$ cat config.mk
export PLATFORM = asap7
export DESIGN_NAME = uart_row_packet_framer
export DESIGN_NICKNAME = d
export VERILOG_FILES = /design/src/rtl/uart_row_packet_framer.sv
export SDC_FILE = /design/constraint.sdc
export NUM_CORES = 1
export LEC_CHECK = 0
export BUFFER_PORTS_ARGS = -buffer_cell BUFx2_ASAP7_75t_R
export CORE_ASPECT_RATIO = 1.2
export CORE_UTILIZATION = 55
export CORNER = TC
export DETAILED_ROUTE_END_ITERATION = 10
export PLACE_DENSITY_LB_ADDON = 0.1
export SETUP_SLACK_MARGIN = 2.0
export SLEW_MARGIN = 20
export SYNTH_ARGS = -nofsm -noshare
export SYNTH_HDL_FRONTEND = slang
export SYNTH_SLANG_ARGS = --single-unit
export TNS_END_PERCENT = 50
$ cat constraint.sdc
# times in ps, capacitances in fF
create_clock -name clk -period 390 [get_ports clk]
set_clock_uncertainty 5 [all_clocks]
set_input_delay 78 -clock clk [delete_from_list [all_inputs] [get_ports clk]]
set_output_delay 78 -clock clk [all_outputs]
set_load 2 [all_outputs]
$ cat src/rtl/uart_row_packet_framer.sv
// Row-packet framer between the UART receiver and the VGA frame buffer:
// parses header/payload/trailer, writes pixels and queues answer bytes for the UART transmitter.
module uart_row_packet_framer #(
    parameter int         HDR_BYTES      = 2,
    parameter int         PAYLOAD_BYTES  = 240,
    parameter int         ROWS           = 480,
    parameter logic [7:0] END_WORD       = 8'hDD,
    parameter bit         ACK_EVERY_BYTE = 1'b1,
    parameter int         TIMEOUT_CYCLES = 50000,
    parameter logic [7:0] ANS_ROW        = 8'hCC,
    parameter logic [7:0] ANS_DATA       = 8'hAA,
    parameter logic [7:0] ANS_OK         = 8'hFF,
    parameter logic [7:0] ANS_PARTIAL    = 8'h11,
    parameter logic [7:0] ANS_BAD        = 8'hEE,
    localparam int        ROW_W          = (ROWS > 1) ? $clog2(ROWS) : 1,
    localparam int        COL_W          = (PAYLOAD_BYTES > 1) ? $clog2(PAYLOAD_BYTES) : 1
) (
    input  logic             clk,
    input  logic             rst,
    input  logic [7:0]       rx_data,
    input  logic             rx_done,
    input  logic             tx_busy,
    output logic             tx_start,
    output logic [7:0]       tx_data,
    output logic             wr_en,
    output logic [ROW_W-1:0] wr_row,
    output logic [COL_W-1:0] wr_col,
    output logic [7:0]       wr_data,
    output logic             pkt_ok,
    output logic             pkt_err,
    output logic             ans_ovf
);

    localparam int HW = 8 * HDR_BYTES;
    localparam int TW = $clog2(TIMEOUT_CYCLES + 1);

    typedef enum logic [1:0] {HDR, PAY, TRL, DROP} state_t;

    state_t           state;
    logic [HW-1:0]    row;
    logic [2:0]       hdr_cnt;
    logic [COL_W-1:0] col;
    logic [TW-1:0]    idle;
    logic             part_pend;
    logic [7:0]       part_byte;

    logic [7:0]       fifo_mem [4];
    logic [1:0]       rd_ptr;
    logic [1:0]       wr_ptr;
    logic [2:0]       count;
    logic [1:0]       holdoff;

    logic [HW+7:0]    row_cat;
    logic [HW-1:0]    row_next;
    logic             row_ok;
    logic             hdr_last;
    logic             col_last;
    logic             active;
    logic             timeout;
    logic [31:0]      col_ext;
    logic [7:0]       pay_cnt;
    logic             enq;
    logic [7:0]       enq_data;
    logic             lost;
    logic             pop;
    logic             enq_ok;

    // Byte decode, timeout detection and answer-queue arbitration
    always_comb begin
        row_cat  = {row, rx_data};
        row_next = row_cat[HW-1:0];
        row_ok   = (64'(row_next) < 64'(ROWS));
        hdr_last = (hdr_cnt == 3'(HDR_BYTES - 1));
        col_last = (col == COL_W'(PAYLOAD_BYTES - 1));
        active   = (state != HDR) || (hdr_cnt != 3'd0);
        timeout  = active && !rx_done && (idle == TW'(TIMEOUT_CYCLES - 1));
        col_ext  = 32'(col);
        // Count byte of a partial answer: payload bytes seen so far, saturated
        if (state == PAY) begin
            pay_cnt = (col_ext > 32'd255) ? 8'hFF : col_ext[7:0];
        end else if (state == TRL) begin
            pay_cnt = (PAYLOAD_BYTES > 255) ? 8'hFF : 8'(PAYLOAD_BYTES);
        end else begin
            pay_cnt = 8'h00;
        end
        enq      = 1'b0;
        enq_data = 8'h00;
        if (part_pend) begin
            enq      = 1'b1;
            enq_data = part_byte;
        end else if (timeout && (state != DROP)) begin
            enq      = 1'b1;
            enq_data = ANS_PARTIAL;
        end else if (rx_done) begin
            case (state)
                HDR: begin
                    if (hdr_last) begin
                        enq      = 1'b1;
                        enq_data = row_ok ? ANS_ROW : ANS_BAD;
                    end else begin
                        enq = 1'b0;
                    end
                end
                PAY: begin
                    enq      = ACK_EVERY_BYTE;
                    enq_data = ANS_DATA;
                end
                TRL: begin
                    enq      = 1'b1;
                    enq_data = (rx_data == END_WORD) ? ANS_OK : ANS_BAD;
                end
                default: enq = 1'b0;
            endcase
        end else begin
            enq = 1'b0;
        end
        // A header answer colliding with the pending count byte cannot be queued
        lost   = part_pend && rx_done && (state == HDR) && hdr_last;
        pop    = (count != 3'd0) && !tx_busy && (holdoff == 2'd0);
        enq_ok = enq && ((count != 3'd4) || pop);
    end

    // Packet FSM with registered write and status outputs
    always_ff @(posedge clk or posedge rst) begin
        if (rst) begin
            state     <= HDR;
            row       <= '0;
            hdr_cnt   <= 3'd0;
            col       <= '0;
            idle      <= '0;
            part_pend <= 1'b0;
            part_byte <= 8'h00;
            wr_en     <= 1'b0;
            wr_row    <= '0;
            wr_col    <= '0;
            wr_data   <= 8'h00;
            pkt_ok    <= 1'b0;
            pkt_err   <= 1'b0;
        end else begin
            wr_en     <= 1'b0;
            pkt_ok    <= 1'b0;
            pkt_err   <= 1'b0;
            part_pend <= 1'b0;
            if (rx_done || !active || timeout) begin
                idle <= '0;
            end else begin
                idle <= idle + TW'(1);
            end
            if (timeout) begin
                state   <= HDR;
                hdr_cnt <= 3'd0;
                if (state != DROP) begin
                    part_pend <= 1'b1;
                    part_byte <= pay_cnt;
                    pkt_err   <= 1'b1;
                end
            end else if (rx_done) begin
                case (state)
                    HDR: begin
                        row <= row_next;
                        if (hdr_last) begin
                            hdr_cnt <= 3'd0;
                            col     <= '0;
                            if (row_ok) begin
                                state <= PAY;
                            end else begin
                                state   <= DROP;
                                pkt_err <= 1'b1;
                            end
                        end else begin
                            hdr_cnt <= hdr_cnt + 3'd1;
                        end
                    end
                    PAY: begin
                        wr_en   <= 1'b1;
                        wr_row  <= ROW_W'(row);
                        wr_col  <= col;
                        wr_data <= rx_data;
                        if (col_last) begin
                            state <= TRL;
                        end else begin
                            col <= col + COL_W'(1);
                        end
                    end
                    TRL: begin
                        state <= HDR;
                        if (rx_data == END_WORD) begin
                            pkt_ok <= 1'b1;
                        end else begin
                            pkt_err <= 1'b1;
                        end
                    end
                    DROP: begin
                        if (rx_data == END_WORD) begin
                            state <= HDR;
                        end
                    end
                    default: state <= HDR;
                endcase
            end
        end
    end

    // Answer FIFO and transmit launcher; holdoff masks the busy rise latency
    always_ff @(posedge clk or posedge rst) begin
        if (rst) begin
            for (int i = 0; i < 4; i++) begin
                fifo_mem[i] <= 8'h00;
            end
            rd_ptr   <= 2'd0;
            wr_ptr   <= 2'd0;
            count    <= 3'd0;
            holdoff  <= 2'd0;
            tx_start <= 1'b0;
            tx_data  <= 8'h00;
            ans_ovf  <= 1'b0;
        end else begin
            if (enq_ok) begin
                fifo_mem[wr_ptr] <= enq_data;
                wr_ptr           <= wr_ptr + 2'd1;
            end
            if (pop) begin
                rd_ptr   <= rd_ptr + 2'd1;
                tx_data  <= fifo_mem[rd_ptr];
                tx_start <= 1'b1;
                holdoff  <= 2'd2;
            end else begin
                tx_start <= 1'b0;
                if (holdoff != 2'd0) begin
                    holdoff <= holdoff - 2'd1;
                end
            end
            case ({enq_ok, pop})
                2'b10:   count <= count + 3'd1;
                2'b01:   count <= count - 3'd1;
                default: count <= count;
            endcase
            if ((enq && !enq_ok) || lost) begin
                ans_ovf <= 1'b1;
            end
        end
    end

endmodule

$ cat asap7_excerpts/config.mk
# From asap7/config.mk (excerpt)
# The design's config.mk overrides what is set with ?=.
export DONT_USE_CELLS          = *x1p*_ASAP7* *xp*_ASAP7*
export DONT_USE_CELLS          += SDF* ICG*
export MIN_ROUTING_LAYER       ?= M2
export MIN_CLK_ROUTING_LAYER   ?= M4
export MAX_ROUTING_LAYER       ?= M7
$ cat asap7_excerpts/tech.lef
# From asap7/lef/asap7_tech_1x_201209.lef (excerpt)
LAYER M1
  TYPE ROUTING ;
  DIRECTION VERTICAL ;
  PITCH 0.036 ;
  WIDTH 0.018 ;
END M1
LAYER M2
  TYPE ROUTING ;
  DIRECTION HORIZONTAL ;
  WIDTH 0.018 ;
  PITCH 0.045 0.036 ;
END M2
LAYER M3
  TYPE ROUTING ;
  DIRECTION VERTICAL ;
  PITCH 0.036 ;
  WIDTH 0.018 ;
END M3
LAYER M4
  TYPE ROUTING ;
  DIRECTION HORIZONTAL ;
  PITCH 0.048 ;
  WIDTH 0.024 ;
END M4
LAYER M5
  TYPE ROUTING ;
  DIRECTION VERTICAL ;
  PITCH 0.048 ;
  WIDTH 0.024 ;
END M5
LAYER M6
  TYPE ROUTING ;
  DIRECTION HORIZONTAL ;
  PITCH 0.064 ;
  WIDTH 0.032 ;
END M6
LAYER M7
  TYPE ROUTING ;
  DIRECTION VERTICAL ;
  PITCH 0.064 ;
  WIDTH 0.032 ;
  TYPE ROUTING ;
  DIRECTION VERTICAL ;
END M7
# From asap7/lef/asap7sc7p5t_28_R_1x_220121a.lef (excerpt)
SITE asap7sc7p5t
  CLASS CORE ;
  SIZE 0.054 BY 0.270 ;
END asap7sc7p5t
$ cat asap7_excerpts/setRC.tcl
# From asap7/setRC.tcl (excerpt)
# Resistance in kohm and capacitance in fF, per um of wire. Final timing uses extracted values instead.
set_layer_rc -layer M2 -resistance 4.62311E-02 -capacitance 1.84542E-01
set_layer_rc -layer M3 -resistance 3.63251E-02 -capacitance 1.53955E-01
set_layer_rc -layer M4 -resistance 2.03083E-02 -capacitance 1.89434E-01
set_layer_rc -layer M5 -resistance 1.93005E-02 -capacitance 1.71593E-01
set_layer_rc -layer M6 -resistance 1.18619E-02 -capacitance 1.76146E-01
set_layer_rc -layer M7 -resistance 1.25311E-02 -capacitance 1.47030E-01
set_wire_rc -signal -resistance 3.23151E-02 -capacitance 1.73323E-01
set_wire_rc -clock -resistance 5.13971E-02 -capacitance 1.44549E-01
$ cat asap7_excerpts/cells.lib
/* Excerpt of the cell library that the flow read, with its values unchanged. It holds, for a
   selection of cell families, the type with the most total area after synthesis (run 1). It also
   covers part of the worst setup path after layout (run 1). Some of that path's arcs have their
   delay table, in full. The other tables are samples, cut to their first index points. Units and
   nominal conditions, the same in each file, are given once. Everything else is left out. */
/* asap7/lib/NLDM/asap7sc7p5t_INVBUF_RVT_TT_nldm_220122.lib.gz */
library (asap7sc7p5t_INVBUF_RVT_TT_nldm_211120) {
  delay_model : table_lookup;
  capacitive_load_unit (1,ff);
  leakage_power_unit : "1pW";
  time_unit : "1ps";
  voltage_unit : "1V";
  nom_temperature : 25;
  nom_voltage : 0.7;
  operating_conditions (PVT_0P7V_25C) {
    process : 1;
    temperature : 25;
    voltage : 0.7;
  }
  cell (INVx1_ASAP7_75t_R) {
    area : 0.04374;
    leakage_power () {
      value : 51.1588;
    }
    pin (Y) {
      direction : output;
      function : "!A";
      max_capacitance : 46.08;
    }
    pin (A) {
      direction : input;
      capacitance : 0.619928;
      rise_capacitance : 0.619928;
      fall_capacitance : 0.619647;
    }
  }
}
/* asap7/lib/NLDM/asap7sc7p5t_OA_RVT_TT_nldm_211120.lib.gz */
library (asap7sc7p5t_OA_RVT_TT_nldm_211120) {
  cell (OA21x2_ASAP7_75t_R) {
    area : 0.10206;
    leakage_power () {
      value : 177.822;
    }
    pin (Y) {
      direction : output;
      function : "(A1 * B) + (A2 * B)";
      max_capacitance : 92.16;
    }
    pin (A1) {
      direction : input;
      capacitance : 0.554684;
      rise_capacitance : 0.547145;
      fall_capacitance : 0.554684;
    }
    pin (A2) {
      direction : input;
      capacitance : 0.584891;
      rise_capacitance : 0.583924;
      fall_capacitance : 0.584891;
    }
    pin (B) {
      direction : input;
      capacitance : 0.572654;
      rise_capacitance : 0.572654;
      fall_capacitance : 0.565111;
    }
  }
}
/* asap7/lib/NLDM/asap7sc7p5t_SEQ_RVT_TT_nldm_220123.lib */
library (asap7sc7p5t_SEQ_RVT_TT_nldm_220123) {
  lu_table_template (delay_template_7x7) {
    variable_1 : input_net_transition;
    variable_2 : total_output_net_capacitance;
  }
  power_lut_template (passive_power_template_7x1) {
    variable_1 : input_transition_time;
  }
  cell (DFFASRHQNx1_ASAP7_75t_R) {
    area : 0.37908;
    leakage_power () {
      value : 288.555;
    }
    pin (QN) {
      direction : output;
      function : "IQN";
      max_capacitance : 46.08;
      timing () {
        related_pin : "CLK";
        timing_sense : non_unate;
        timing_type : rising_edge;
        cell_fall (delay_template_7x7) {
          index_1 ("5, 10, 20, 40, 80, 160, 320");
          index_2 ("0.72, 1.44, 2.88, 5.76, 11.52, 23.04, 46.08");
          values ( \
            "52.3163, 58.133, 67.2161, 80.6453, 102.26, 141.037, 216.121", \
            "54.0278, 59.8579, 68.9454, 82.3745, 103.994, 142.767, 217.848", \
            "57.3852, 63.2169, 72.3062, 85.7377, 107.359, 146.133, 221.215", \
            "63.0432, 68.8819, 77.9739, 91.4094, 113.046, 151.79, 226.828", \
            "71.2421, 77.1001, 86.1947, 99.6339, 121.274, 160.028, 235.072", \
            "82.509, 88.3227, 97.4044, 110.844, 132.466, 171.227, 246.26", \
            "97.6352, 103.419, 112.47, 125.896, 147.549, 186.348, 261.403" \
          );
        }
      }
    }
    pin (CLK) {
      direction : input;
      capacitance : 0.462899;
      rise_capacitance : 0.462899;
      fall_capacitance : 0.461096;
      internal_power () {
        when : "(!D * !RESETN * !SETN * !QN)";
        rise_power (passive_power_template_7x1) {
          index_1 ("5, 10, 20");
          values ( \
            "0.267014, 0.264108, 0.259228" \
          );
        }
      }
    }
    pin (D) {
      direction : input;
      capacitance : 0.561679;
      rise_capacitance : 0.561679;
      fall_capacitance : 0.558755;
    }
    pin (RESETN) {
      direction : input;
      capacitance : 0.73979;
      rise_capacitance : 0.73979;
      fall_capacitance : 0.737324;
    }
    pin (SETN) {
      direction : input;
      capacitance : 1.07945;
      rise_capacitance : 1.07724;
      fall_capacitance : 1.07945;
    }
    ff (IQN,IQNN) {
      clear : "!SETN";
      clocked_on : "CLK";
      next_state : "!D";
      preset : "!RESETN";
    }
  }
}
/* asap7/lib/NLDM/asap7sc7p5t_SIMPLE_RVT_TT_nldm_211120.lib.gz */
library (asap7sc7p5t_SIMPLE_RVT_TT_nldm_211120) {
  lu_table_template (delay_template_7x7_x1) {
    variable_1 : input_net_transition;
    variable_2 : total_output_net_capacitance;
  }
  power_lut_template (power_template_7x7_x1) {
    variable_1 : input_transition_time;
    variable_2 : total_output_net_capacitance;
  }
  cell (NAND2x1_ASAP7_75t_R) {
    area : 0.08748;
    leakage_power () {
      value : 91.2355;
    }
    pin (Y) {
      direction : output;
      function : "(!A) + (!B)";
      max_capacitance : 46.08;
      internal_power () {
        related_pin : "B";
        rise_power (power_template_7x7_x1) {
          index_1 ("5, 10");
          index_2 ("0.72, 1.44, 2.88");
          values ( \
            "0.193895, 0.201608, 0.207855", \
            "0.186267, 0.19231, 0.1993" \
          );
        }
      }
    }
    pin (A) {
      direction : input;
      capacitance : 0.990183;
      rise_capacitance : 0.990183;
      fall_capacitance : 0.953971;
    }
    pin (B) {
      direction : input;
      capacitance : 0.990331;
      rise_capacitance : 0.988843;
      fall_capacitance : 0.990331;
    }
  }
  cell (OR4x2_ASAP7_75t_R) {
    area : 0.11664;
    pin (Y) {
      direction : output;
      function : "(A) + (B) + (C) + (D)";
      max_capacitance : 92.16;
      timing () {
        related_pin : "D";
        timing_sense : positive_unate;
        timing_type : combinational;
        cell_fall (delay_template_7x7_x1) {
          index_1 ("5, 10, 20, 40, 80, 160, 320");
          index_2 ("1.44, 2.88, 5.76, 11.52, 23.04, 46.08, 92.16");
          values ( \
            "45.4296, 50.1401, 57.5439, 69.523, 90.2096, 128.554, 203.711", \
            "46.4845, 51.2015, 58.6112, 70.5957, 91.2721, 129.644, 204.758", \
            "48.3462, 53.0483, 60.4721, 72.4576, 93.1224, 131.505, 206.642", \
            "51.7087, 56.423, 63.8221, 75.8434, 96.5163, 134.886, 210.027", \
            "57.3003, 62.1038, 69.6292, 81.6375, 102.422, 140.747, 215.881", \
            "65.2709, 70.2597, 78.069, 90.4628, 111.522, 150.211, 225.392", \
            "78.0544, 83.3712, 91.613, 104.494, 126.104, 165.046, 240.467" \
          );
        }
      }
    }
    pin (A) {
      direction : input;
      capacitance : 0.594252;
      rise_capacitance : 0.594252;
      fall_capacitance : 0.593237;
    }
    pin (B) {
      direction : input;
      capacitance : 0.551577;
      rise_capacitance : 0.539858;
      fall_capacitance : 0.551577;
    }
    pin (C) {
      direction : input;
      capacitance : 0.548324;
      rise_capacitance : 0.536945;
      fall_capacitance : 0.548324;
    }
    pin (D) {
      direction : input;
      capacitance : 0.565738;
      rise_capacitance : 0.553435;
      fall_capacitance : 0.565738;
    }
  }
}
Cells and area after synthesis (run 1), for the excerpt's cell types
{"cell": "DFFASRHQNx1", "count": 126, "total_area_um2": 47.764}
{"cell": "NAND2x1", "count": 94, "total_area_um2": 8.223}
{"cell": "OA21x2", "count": 76, "total_area_um2": 7.757}
{"cell": "INVx1", "count": 69, "total_area_um2": 3.018}
{"cell": "OR4x2", "count": 1, "total_area_um2": 0.117}
{"cell": "other types (27)", "count": 250, "total_area_um2": 25.646}
{"cell": "total", "count": 616, "total_area_um2": 92.525}

Slew, load and delay along the final worst setup path (run 1)
Loads are pin plus wire capacitance. Wire resistance can move a delay away from a plain table lookup.
{"block": "layout_path_start", "path_type": "reg2reg", "launch_clk_at_ps": 82.1}
{"cell": "DFFASRHQNx1", "arc": "CLK to QN", "edges": "rise to fall", "wire_delay_in_ps": 0.0, "input_transition_ps": 14.2, "fanout": 3, "output_load_fF": 2.35, "arc_delay_ps": 66.9, "out_arrival_ps": 149.0}
{"cell": "OR4x1", "arc": "D to Y", "edges": "fall to fall", "wire_delay_in_ps": 0.2, "input_transition_ps": 34.9, "fanout": 3, "output_load_fF": 2.42, "arc_delay_ps": 50.5, "out_arrival_ps": 199.7}
{"cell": "OR5x1", "arc": "E to Y", "edges": "fall to fall", "wire_delay_in_ps": 0.3, "input_transition_ps": 26.5, "fanout": 2, "output_load_fF": 1.50, "arc_delay_ps": 54.2, "out_arrival_ps": 254.2}
{"cell": "OR4x2", "arc": "D to Y", "edges": "fall to fall", "wire_delay_in_ps": 0.1, "input_transition_ps": 22.3, "fanout": 8, "output_load_fF": 7.16, "arc_delay_ps": 63.0, "out_arrival_ps": 317.3}
{"cell": "BUFx6f", "arc": "A to Y", "edges": "fall to fall", "wire_delay_in_ps": 1.9, "input_transition_ps": 39.9, "fanout": 3, "output_load_fF": 2.88, "arc_delay_ps": 27.2, "out_arrival_ps": 346.4}
{"cell": "AND2x4", "arc": "B to Y", "edges": "fall to fall", "wire_delay_in_ps": 0.3, "input_transition_ps": 9.2, "fanout": 3, "output_load_fF": 2.22, "arc_delay_ps": 18.9, "out_arrival_ps": 365.6}
{"cell": "OR5x1", "arc": "D to Y", "edges": "fall to fall", "wire_delay_in_ps": 0.2, "input_transition_ps": 9.5, "fanout": 1, "output_load_fF": 0.51, "arc_delay_ps": 44.4, "out_arrival_ps": 410.2}
{"cell": "OA211x2", "arc": "B to Y", "edges": "fall to fall", "wire_delay_in_ps": 0.1, "input_transition_ps": 14.6, "fanout": 1, "output_load_fF": 0.79, "arc_delay_ps": 36.5, "out_arrival_ps": 446.7}
{"block": "layout_path_end", "t_arrival_ps": 446.8, "t_required_ps": 458.9, "path_slack_ps": 12.1}

==> results.md, run 1 <==
* Status: completed
* Vias in the first global route at 5633
* Int Pwr at 1.214 mW
* Synth Warn # at 1
* RSZ-0062 raised after global routing: no
* Wire length per cell at 1.736 um
* Vias per inst at 6.559
* Place WS at 15.22 ps
* Fin crit period at 377.9 ps
* Normalized max-slew margin at 0.4739
* Fin Hold WS at 16.77 ps
* Global-route wire length before repair at 2662 um
* Number of port buffers at 49
* Slowest CP cell: DFFASRHQNx1
* Peak Freq at 2646 MHz
* DRC at 0
* Worst EP required at 459 ps
* CP Class: reg -> reg
* Reg clk slew, reported paths at 14 ps
* Dpl hpwl at 1179 um
* Slew @ Worst Pin at 168.3 ps
* DRT Wirelength at 1594 um
* Worst min path class: in -> async
* R2R Path Start: idle[3]
* Simple-gate share of the synthesized area at 0.2129
* Syn Inst Count at 616
* PD cells at 16890 nW/um2
* Share of layout cells above drive strength 1 at 0.3022
* Cell Rows at 52
* Setup TNS at 0 ps
* Final Cycle Share at 0.9691
* Clock latency on the worst-skew pair at 83 ps
* FF+latch count, synth at 126
* Area Overhead vs Synth at 17.92%
* Main combinational cell family by area after synthesis: simple AND/OR/NAND/NOR gates
* Routability congestion estimate at 0.5240
* Crit. End Element: register
* WL M2 at 575 um
* Drt initial violations at 108
* Worst Setup SP: idle[3]
* Clock power share at 0.213
* GR Util All Layers at 0.08986
* P_sw at 0.6290 mW
* CTS Buf Count at 17
* Seq/Total Area, Yosys at 0.5162
* Crit Path Max Fanout at 8
* CTS tree: built
* Gate power share at 0.403
* Adder-Cell Fraction of Synth Area at 0
* CORE AREA at 165.3 um2
* CTS Hold Bufs at 0
* Largest stage delay on the critical path at 67 ps
* CTS H-tree depth at 4
* M3 wire len at 881 um
* Register area at 47.76 um2
* Clock sinks at 126
* Via Count at 6021
* Die Span X at 13.84 um
* Diode count at 0
* Power after layout at 1.843 mW
* Clock root buffer: BUFx4
* Post-synth cell types at 32
* Die Span Y at 16.21 um
* Slew Viols, Final at 0
* Die area at 224.3 um2
* Pin count of the biggest net entering global routing at 51
* Final setup viols at 0
* Initial DRT Pass Iterations at 3
* Critical Path AT at 447 ps
* Max-cap violation count at 0
* Fin worst setup slack at 12.07 ps
* Gr ovfl total at 0
* Synth Area per Inst at 0.1502 um2
* Crit start category: register
* Mapped Area at 92.53 um2
* Compound-gate portion of the synthesized area at 0.1823
* Xor/xnor cell area share of the yosys netlist at 0.02269
* Multi-input logic area at 38.67 um2
* Nets at 813
* Worst path cell trace: OR4x1 > OR5x1 > OR4x2 > BUFx6f > AND2x4 > OR5x1 > OA211x2
* Sequential share of power at 0.384
* Most frequent CP cell: OR5x1
* Initial Util at 0.5598
* Most frequent cells in the layout: 126 x DFFASRHQNx1, 126 x TIEHIx1, 94 x NAND2x1
* Ports at 50
* Switching part of the total at 0.3413
* Routed wl M4 at 101 um
* Antenna viol nets, final at 0
* Fin. Hold Viols at 0
* CTS Buffer Depth at 2
* Leak Pwr at 74.98 nW
* Maximum VDD drop at 4.476 mV
* # fillers at 845
* Fin util at 0.6601
layer usage:
layer	up-vias	part of all wire	GRT usage
M6	0	0	0
M3	248	0.55	0.1999
M5	0	0.022	0.02460
M1	2293	-	-
M4	39	0.063	0.02621
M2	3441	0.36	0.1866
M7	-	0	0
flip-flops by register name, summed over array words and instances (netlist names), 3 cells and up:
register and count:
col 8, idle 16, count 3, wr_col 8, wr_row 9, row 9, part_byte 8, tx_data 8
wr_data 8, fifo_mem 32, hdr_cnt 3
kinds of logic after synthesis:
family | after synthesis
other cells | 1
xor+xnor | 13
simple gates | 219
flops | 126
compound gates | 155
buf+inv | 102
repair_timing:
action	4_1_cts	5_1_grt
setup endpoints to repair	0	1
resized for setup	0	0
hold endpoints to repair	0	0
setup buffers	0	2
metrics by stage:
step,area (um2),instances
finish,109.1,918
CTS,108.9,916
global route,109.1,918
global placement,103.8,884
detailed placement,103.8,884
floorplan,98.01,741
cells in the mapped netlist:
library cell  count  share of area
DFFASRHQNx1     126           0.52
NAND2x1          94          0.089
OA21x2           76          0.084
INVx1            69          0.033
OR3x1            31          0.029
AND2x2           25          0.024
BUFx2            24          0.019
AO21x1           22          0.021
AND3x1           19          0.018
AOI21x1          19          0.024
NOR2x1           13          0.012
AND4x1           12          0.013
OA211x2          12          0.015
OAI21x1          12          0.015
OR2x2            11          0.010
XNOR2x2          10          0.017
BUFx6f            8          0.013
OR5x1             7         0.0088
AO221x1           5         0.0079
OR4x1             5         0.0055
OAI22x1           3         0.0047
AOI22x1           2         0.0032
XOR2x2            2         0.0035
AND2x4            1         0.0016
AO32x1            1         0.0013
AOI211x1          1         0.0019
AOI221x1          1         0.0022
BUFx4f            1         0.0013
OA31x2            1         0.0024
OR4x2             1         0.0013
TIEHIx1           1        0.00047
XNOR2x1           1         0.0019
final timing paths:
kind / to / slack, ps / cells after the start
min in group clk: row[2] / 18 / 2
worst max register to register: count[2] / 12 / 7
max in group asynchronous: idle[6] / 245 / 3
worst max-delay path: count[2] / 12 / 7
worst min register to register: tx_data[7] / 53 / 1
worst min-delay path: wr_col[5] / 17 / 2
power by group through the flow:
stage	registers [mW]	clock network, mW	logic [mW]
floorplan	0.691	0	0.648
global placement	0.714	0	0.734
global route	0.719	0.409	0.781
finish	0.708	0.393	0.742
CTS	0.708	0.398	0.746
detailed placement	0.716	0	0.742
critical path, delay by kind of cell, from the launching register on:
kind	cells	cell delay, ps
AOI/OAI and AO/OA	1	37
buffers and inverters	1	27
DFF	1	67
and+or+nand+nor	5	231
layout make-up:
type                       instances  share of cell area
tie                              126             0.05051
clock buffer                      28             0.04383
tap                              104             0.02780
inverter                          69             0.02793
clock inverter                     4            0.002806
timing repair buffer              74             0.05492
multi-input combinational        387              0.3544
sequential                       126              0.4378
Note: power is estimated with default switching activity, not from simulation.
==> run 2: changes to the inputs <==
- CORE_UTILIZATION: 55 -> 65
- clock period: 390 -> 480 ps (I/O delays scaled with it)
==> run 2 against run 1 <==
- die area shrank 13%
- register-to-register slack gained 17 ps
- largest cell class unchanged
- largest power group unchanged
- sequential share of layout area grew 0.74 points
==> results.md, run 2 (synthesized netlist as in run 1, its figures left out) <==
* Status: completed
* RSZ-0062 raised after global routing: no
* Diode count at 0 (unchanged)
* Fin. Hold Viols at 0 (unchanged)
* Fin util at 0.7627 (+0.1026)
* Clock latency on the worst-skew pair at 83 ps (about the same)
* PD cells at 14080 nW/um2 (-17%)
* Worst min path class: in -> reg
* Gr ovfl total at 0 (unchanged)
* Setup TNS at 0 ps (unchanged)
* Max layer used: M5
* Most frequent cells in the layout: 126 x DFFASRHQNx1, 126 x TIEHIx1, 94 x NAND2x1
* CTS Buffer Depth at 2 (unchanged)
* Slowest CP cell: OR4x2
* Place WS at 43.54 ps (+28.31 ps)
* Critical Path AT at 510 ps (+63 ps)
* Final setup viols at 0 (unchanged)
* CTS Hold Bufs at 0 (unchanged)
* Peak Freq at 2217 MHz (-16%)
* Drt initial violations at 97 (-10%)
* Crit start category: register
* Top Registers: fifo_mem (32), idle (16)
* Share of layout cells above drive strength 1 at 0.2846 (-0.01758)
* WL M2 at 546 um (-5.0%)
* CTS Buf Count at 17 (unchanged)
* Slew Viols, Final at 0 (unchanged)
* Most flops, register: fifo_mem
* Final Cycle Share at 0.9399 (-0.02920)
* Fin crit period at 451.1 ps (+73.20 ps)
* Antenna viol nets, final at 0 (unchanged)
* Die area at 194.3 um2 (-13%)
* Max reg flops at 32 (unchanged)
* Cts repair resizes at 0 (unchanged)
* Die Span X at 12.89 um (-6.9%)
* Placed cell count at 858 (-2.9%)
* CORE AREA at 140.7 um2 (-15%)
* Number of port buffers at 49 (unchanged)
* Crit Path Max Fanout at 16 (+8)
* Maximum VDD drop at 6.793 mV (+52%)
* Power after layout at 1.510 mW (-18%)
* CP Class: reg -> reg
* Largest stage delay on the critical path at 81 ps (+14 ps)
* CP bufs+invs at 0 (-1)
* Dpl hpwl at 1161 um (-1.6%)
* Normalized max-slew margin at 0.4471 (-0.02689)
* Ports at 50 (unchanged)
* Via Count at 6106 (+1.4%)
* GR Util All Layers at 0.1073 (+0.01744)
* CTS H-tree depth at 4 (unchanged)
* CTS tree: built
* Global-route wire length before repair at 2720 um (+2.2%)
* Fin worst setup slack at 28.87 ps (+16.80 ps)
* Die Span Y at 15.07 um (-7.0%)
* Clock sinks at 126 (unchanged)
* M3 wire len at 935 um (+6.1%)
* # fillers at 697 (-18%)
* Reg clk slew, reported paths at 15 ps (about the same)
* Cell Rows at 48 (-7.7%)
* Postcts setup bufs at 0 (unchanged)
* Initial DRT Pass Iterations at 4 (+1)
* Slew @ Worst Pin at 176.9 ps (+8.603 ps)
* Leak Pwr at 71.99 nW (-4.0%)
* Vias per inst at 6.861 (+4.6%)
* Clock root buffer: BUFx4
* Initial Util at 0.6578 (+0.09794)
* Area Overhead vs Synth at 15.96%
* Routed wl M4 at 119 um (+18%)
* DRT Wirelength at 1644 um (+3.1%)
* DRC at 0 (unchanged)
* Max-cap violation count at 0 (unchanged)
* Worst path cell trace: OR4x1 > OR5x1 > OR4x2 > AO21x1 > NAND2x1 > OA21x2
* Worst EP required at 539 ps (+80 ps)
* Crit. End Element: register
* Family with the most delay on the worst path: simple AND/OR/NAND/NOR gates
* Routability congestion estimate at 0.5553 (+6.0%)
* Nets at 793 (-2.5%)
* Final Non-Filler Cells at 890 (-3.1%)
* Pin count of the biggest net entering global routing at 75 (+47%)
* Wire length per cell at 1.847 um (+6.4%)
* Vias in the first global route at 5629 (-0.071%)
## run 2: cell count changes in the layout (fill, tap and decap cells not counted)
cell    before  now
BUFx3       22    4
BUFx2       54   51
BUFx10      17   21
INVx4        1    2
INVx3        4    3
BUFx6f       2    0
INVx5        0    2
BUFx8        6    3
## run 2: worst register-to-register path: cells and delay by family, from the launching register on
family,cells,stage delay (ps)
AND/OR/NAND/NOR,4,236
AO/OA/AOI/OAI,2,111
flip-flops,1,80
## run 2: power by group
group / total, mW / leakage [nW] / switching, mW / internal, mW
combinational: 0.589 / 41.9 / 0.288 / 0.302
sequential: 0.582 / 22.3 / 0.109 / 0.473
clock: 0.339 / 7.73 / 0.129 / 0.211
## run 2: final cells by class
cell class,count,area [um2],area share
repair buffers,54,4.126,0.03846
flip-flops and latches,126,47.76,0.4452
clock inverters,6,0.5249,0.004892
well taps,96,2.799,0.02609
clock buffers,26,4.855,0.04525
tie cells,126,5.511,0.05137
multi-input cells,387,38.67,0.3604
inverters,69,3.047,0.02840
## run 2: stage by stage
stage	hold slack [ps]	area, um2
floorplan	51.03	97.99
global placement	52.69	101.9
detailed placement	53.22	101.9
CTS	33.44	107.3
global route	30.68	107.3
finish	34.78	107.3
## run 2: worst paths after layout
check	start	to	slack, ps	cells past startpoint
setup / recovery	idle[0]	fifo_mem[7]	29	6
hold / removal	rx_data[4]	row[4]	35	2
setup reg to reg	idle[0]	fifo_mem[7]	29	6
hold reg to reg	tx_data[3]	tx_data[3]	53	1
max in group asynchronous	rst	hdr_cnt[1]	287	3
min in group asynchronous	rst	fifo_mem[24]	35	2
## run 2: per-layer routing
layer,vias up,track usage
M1,2253,-
M6,0,0
M5,0,0.03404
M2,3477,0.2265
M3,332,0.2362
M4,44,0.02645
M7,-,0
==> run 3: changes to the inputs <==
- GPL_TIMING_DRIVEN: default -> 0
==> run 3 against run 2 <==
- sequential share of layout area shrank 1.1 points
- final cell count grew 2.8%
- sequential cell count stayed put
- largest power group unchanged
==> results.md, run 3 (synthesized netlist as in run 1, its figures left out) <==
* Global-route wire length before repair at 2844 um (+4.6%)
* Die Span X at 12.89 um (unchanged)
* Wire length per cell at 1.832 um (-0.84%)
* Leak Pwr at 77.28 nW (+7.3%)
* Routability congestion estimate at 0.5589 (+0.65%)
* Clock sinks at 126 (unchanged)
* Slowest CP cell: DFFASRHQNx1
* Crit. End Element: register
* Final Cell Area at 110.1 um2 (+2.6%)
* Normalized max-slew margin at 0.6726 (+0.2255)
* Final Cycle Share at 0.8386 (-0.1013)
* Initial Util at 0.6578 (unchanged)
* Max-cap violation count at 0 (unchanged)
* CTS H-tree depth at 4 (unchanged)
* Worst min path class: in -> async
* Die Span Y at 15.07 um (unchanged)
* Reg clk slew, reported paths at 15 ps (about the same)
* Cts repair resizes at 0 (unchanged)
* Diode count at 0 (unchanged)
* Worst R2R Path Depth at 8 (+2)
* P_sw at 0.5229 mW (-0.43%)
* Share of layout cells above drive strength 1 at 0.3065 (+0.02184)
* Die area at 194.3 um2 (unchanged)
* Switching part of the total at 0.3449 (-0.002739)
* Area Overhead vs Synth at 18.99%
* Clock power share at 0.208 (-0.017)
* CP bufs+invs at 2 (+2)
* Status: completed
* GR Util All Layers at 0.1116 (+0.004265)
* Power after layout at 1.516 mW (+0.36%)
* Number of port buffers at 48 (-2.0%)
* Int Pwr at 0.9929 mW (+0.78%)
* RSZ-0062 raised after global routing: no
* DRC at 0 (unchanged)
* Family with the most delay on the worst path: simple AND/OR/NAND/NOR gates
* Critical Path AT at 459 ps (-50 ps)
* Vias per inst at 6.716 (-2.1%)
* Slew Viols, Final at 0 (unchanged)
* Slew @ Worst Pin at 104.8 ps (-72.16 ps)
* Maximum VDD drop at 7.639 mV (+12%)
* Worst reg2reg endpoint: fifo_mem[9]
* Fin Hold WS at 24.63 ps (-10.16 ps)
* Worst path cell trace: OR4x1 > OR5x1 > OR4x2 > AO21x1 > BUFx6f > BUFx6f > NAND2x1 > OA21x2
* R2R Path Start: idle[0]
* Vias in the first global route at 5915 (+5.1%)
* Crit Path Max Fanout at 10 (-6)
* Nets at 822 (+3.7%)
* Sequential share of power at 0.376 (-0.009)
* Clock latency on the worst-skew pair at 82 ps (about the same)
* Via Count at 6145 (+0.64%)
* Fin. Hold Viols at 0 (unchanged)
* Max reg flops at 32 (unchanged)
* Dpl hpwl at 1248 um (+7.5%)
* Most flops, register: fifo_mem
* Fin crit period at 402.5 ps (-48.62 ps)
* Pin count of the biggest net entering global routing at 50 (-33%)
* Antenna viol nets, final at 0 (unchanged)
* CTS Hold Bufs at 0 (unchanged)
* Setup TNS at 0 ps (unchanged)
* Largest stage delay on the critical path at 79 ps (-2 ps)
* Initial DRT Pass Iterations at 3 (-1)
* Clock root buffer: BUFx4
* DRT Wirelength at 1676 um (+1.9%)
* Top Registers: fifo_mem (32), idle (16)
* Postcts setup bufs at 0 (unchanged)
* Most frequent cells in the layout: 126 x DFFASRHQNx1, 126 x TIEHIx1, 94 x NAND2x1
* Cell Area, Placed at 105.2 um2 (+3.2%)
* CTS Buffer Depth at 2 (unchanged)
* CP Class: reg -> reg
* PD cells at 13770 nW/um2 (-2.2%)
* Peak Freq at 2484 MHz (+12%)
* CTS Buf Count at 17 (unchanged)
* CTS tree: built
* Gr ovfl total at 0 (unchanged)
* Worst R2R Setup Slack at 77 ps (+49 ps)
* Worst EP required at 537 ps (-2 ps)
* Cell Rows at 48 (unchanged)
* Most frequent CP cell: BUFx6f
* Gate power share at 0.416 (+0.026)
* Final setup viols at 0 (unchanged)
* Drt initial violations at 113 (+16%)
* Ports at 50 (unchanged)
* CORE AREA at 140.7 um2 (unchanged)
* Crit start category: register
-- run 3: through the flow --
stage	util	std cells	worst slack, ps
CTS	0.7826	915	80.18
global route	0.7826	915	72.34
floorplan	-	741	40.15
finish	0.7826	915	77.49
detailed placement	0.7479	887	86.29
global placement	0.7414	885	-58.74
-- run 3: power groups by stage --
stage	registers, mW	logic, mW	clock network (mW)
2_1_floorplan	0.563	0.527	0
3_3_place_gp	0.575	0.614	0
3_5_place_dp	0.576	0.627	0
4_1_cts	0.570	0.632	0.317
5_1_grt	0.577	0.663	0.327
6_report	0.570	0.631	0.315
-- run 3: layout make-up --
class / instances / area, um2
Tap cell: 96 / 2.799
Clock buffer: 24 / 4.549
Tie cell: 126 / 5.511
Timing Repair Buffer: 50 / 4.374
Clock inverter: 4 / 0.3353
Buffer: 33 / 3.033
Inverter: 69 / 3.062
Multi-Input combinational cell: 387 / 38.67
Fill cell: 665 / 30.57
Sequential cell: 126 / 47.76
-- run 3: worst max-delay path by stage --
stage / from / end / slack, ps / depth (start not counted)
after CTS: idle[0] / fifo_mem[9] / 80 / 8
after global placement: rst / idle[7] / -59 / 2
after global routing: idle[0] / fifo_mem[9] / 72 / 8
after detailed placement: idle[0] / fifo_mem[9] / 86 / 8
final: idle[0] / fifo_mem[9] / 77 / 8
after floorplan: rst / ans_ovf / 40 / 1
-- run 3: per-layer routing --
| layer | wire length (um) | vias up | GRT usage |
|---|---|---|---|
| M1 | - | 2307 | - |
| M2 | 547 | 3465 | 0.2326 |
| M3 | 960 | 322 | 0.2517 |
| M4 | 122 | 51 | 0.02439 |
| M5 | 45 | 0 | 0.03341 |
| M6 | 0 | 0 | 0 |
| M7 | 0 | - | 0 |
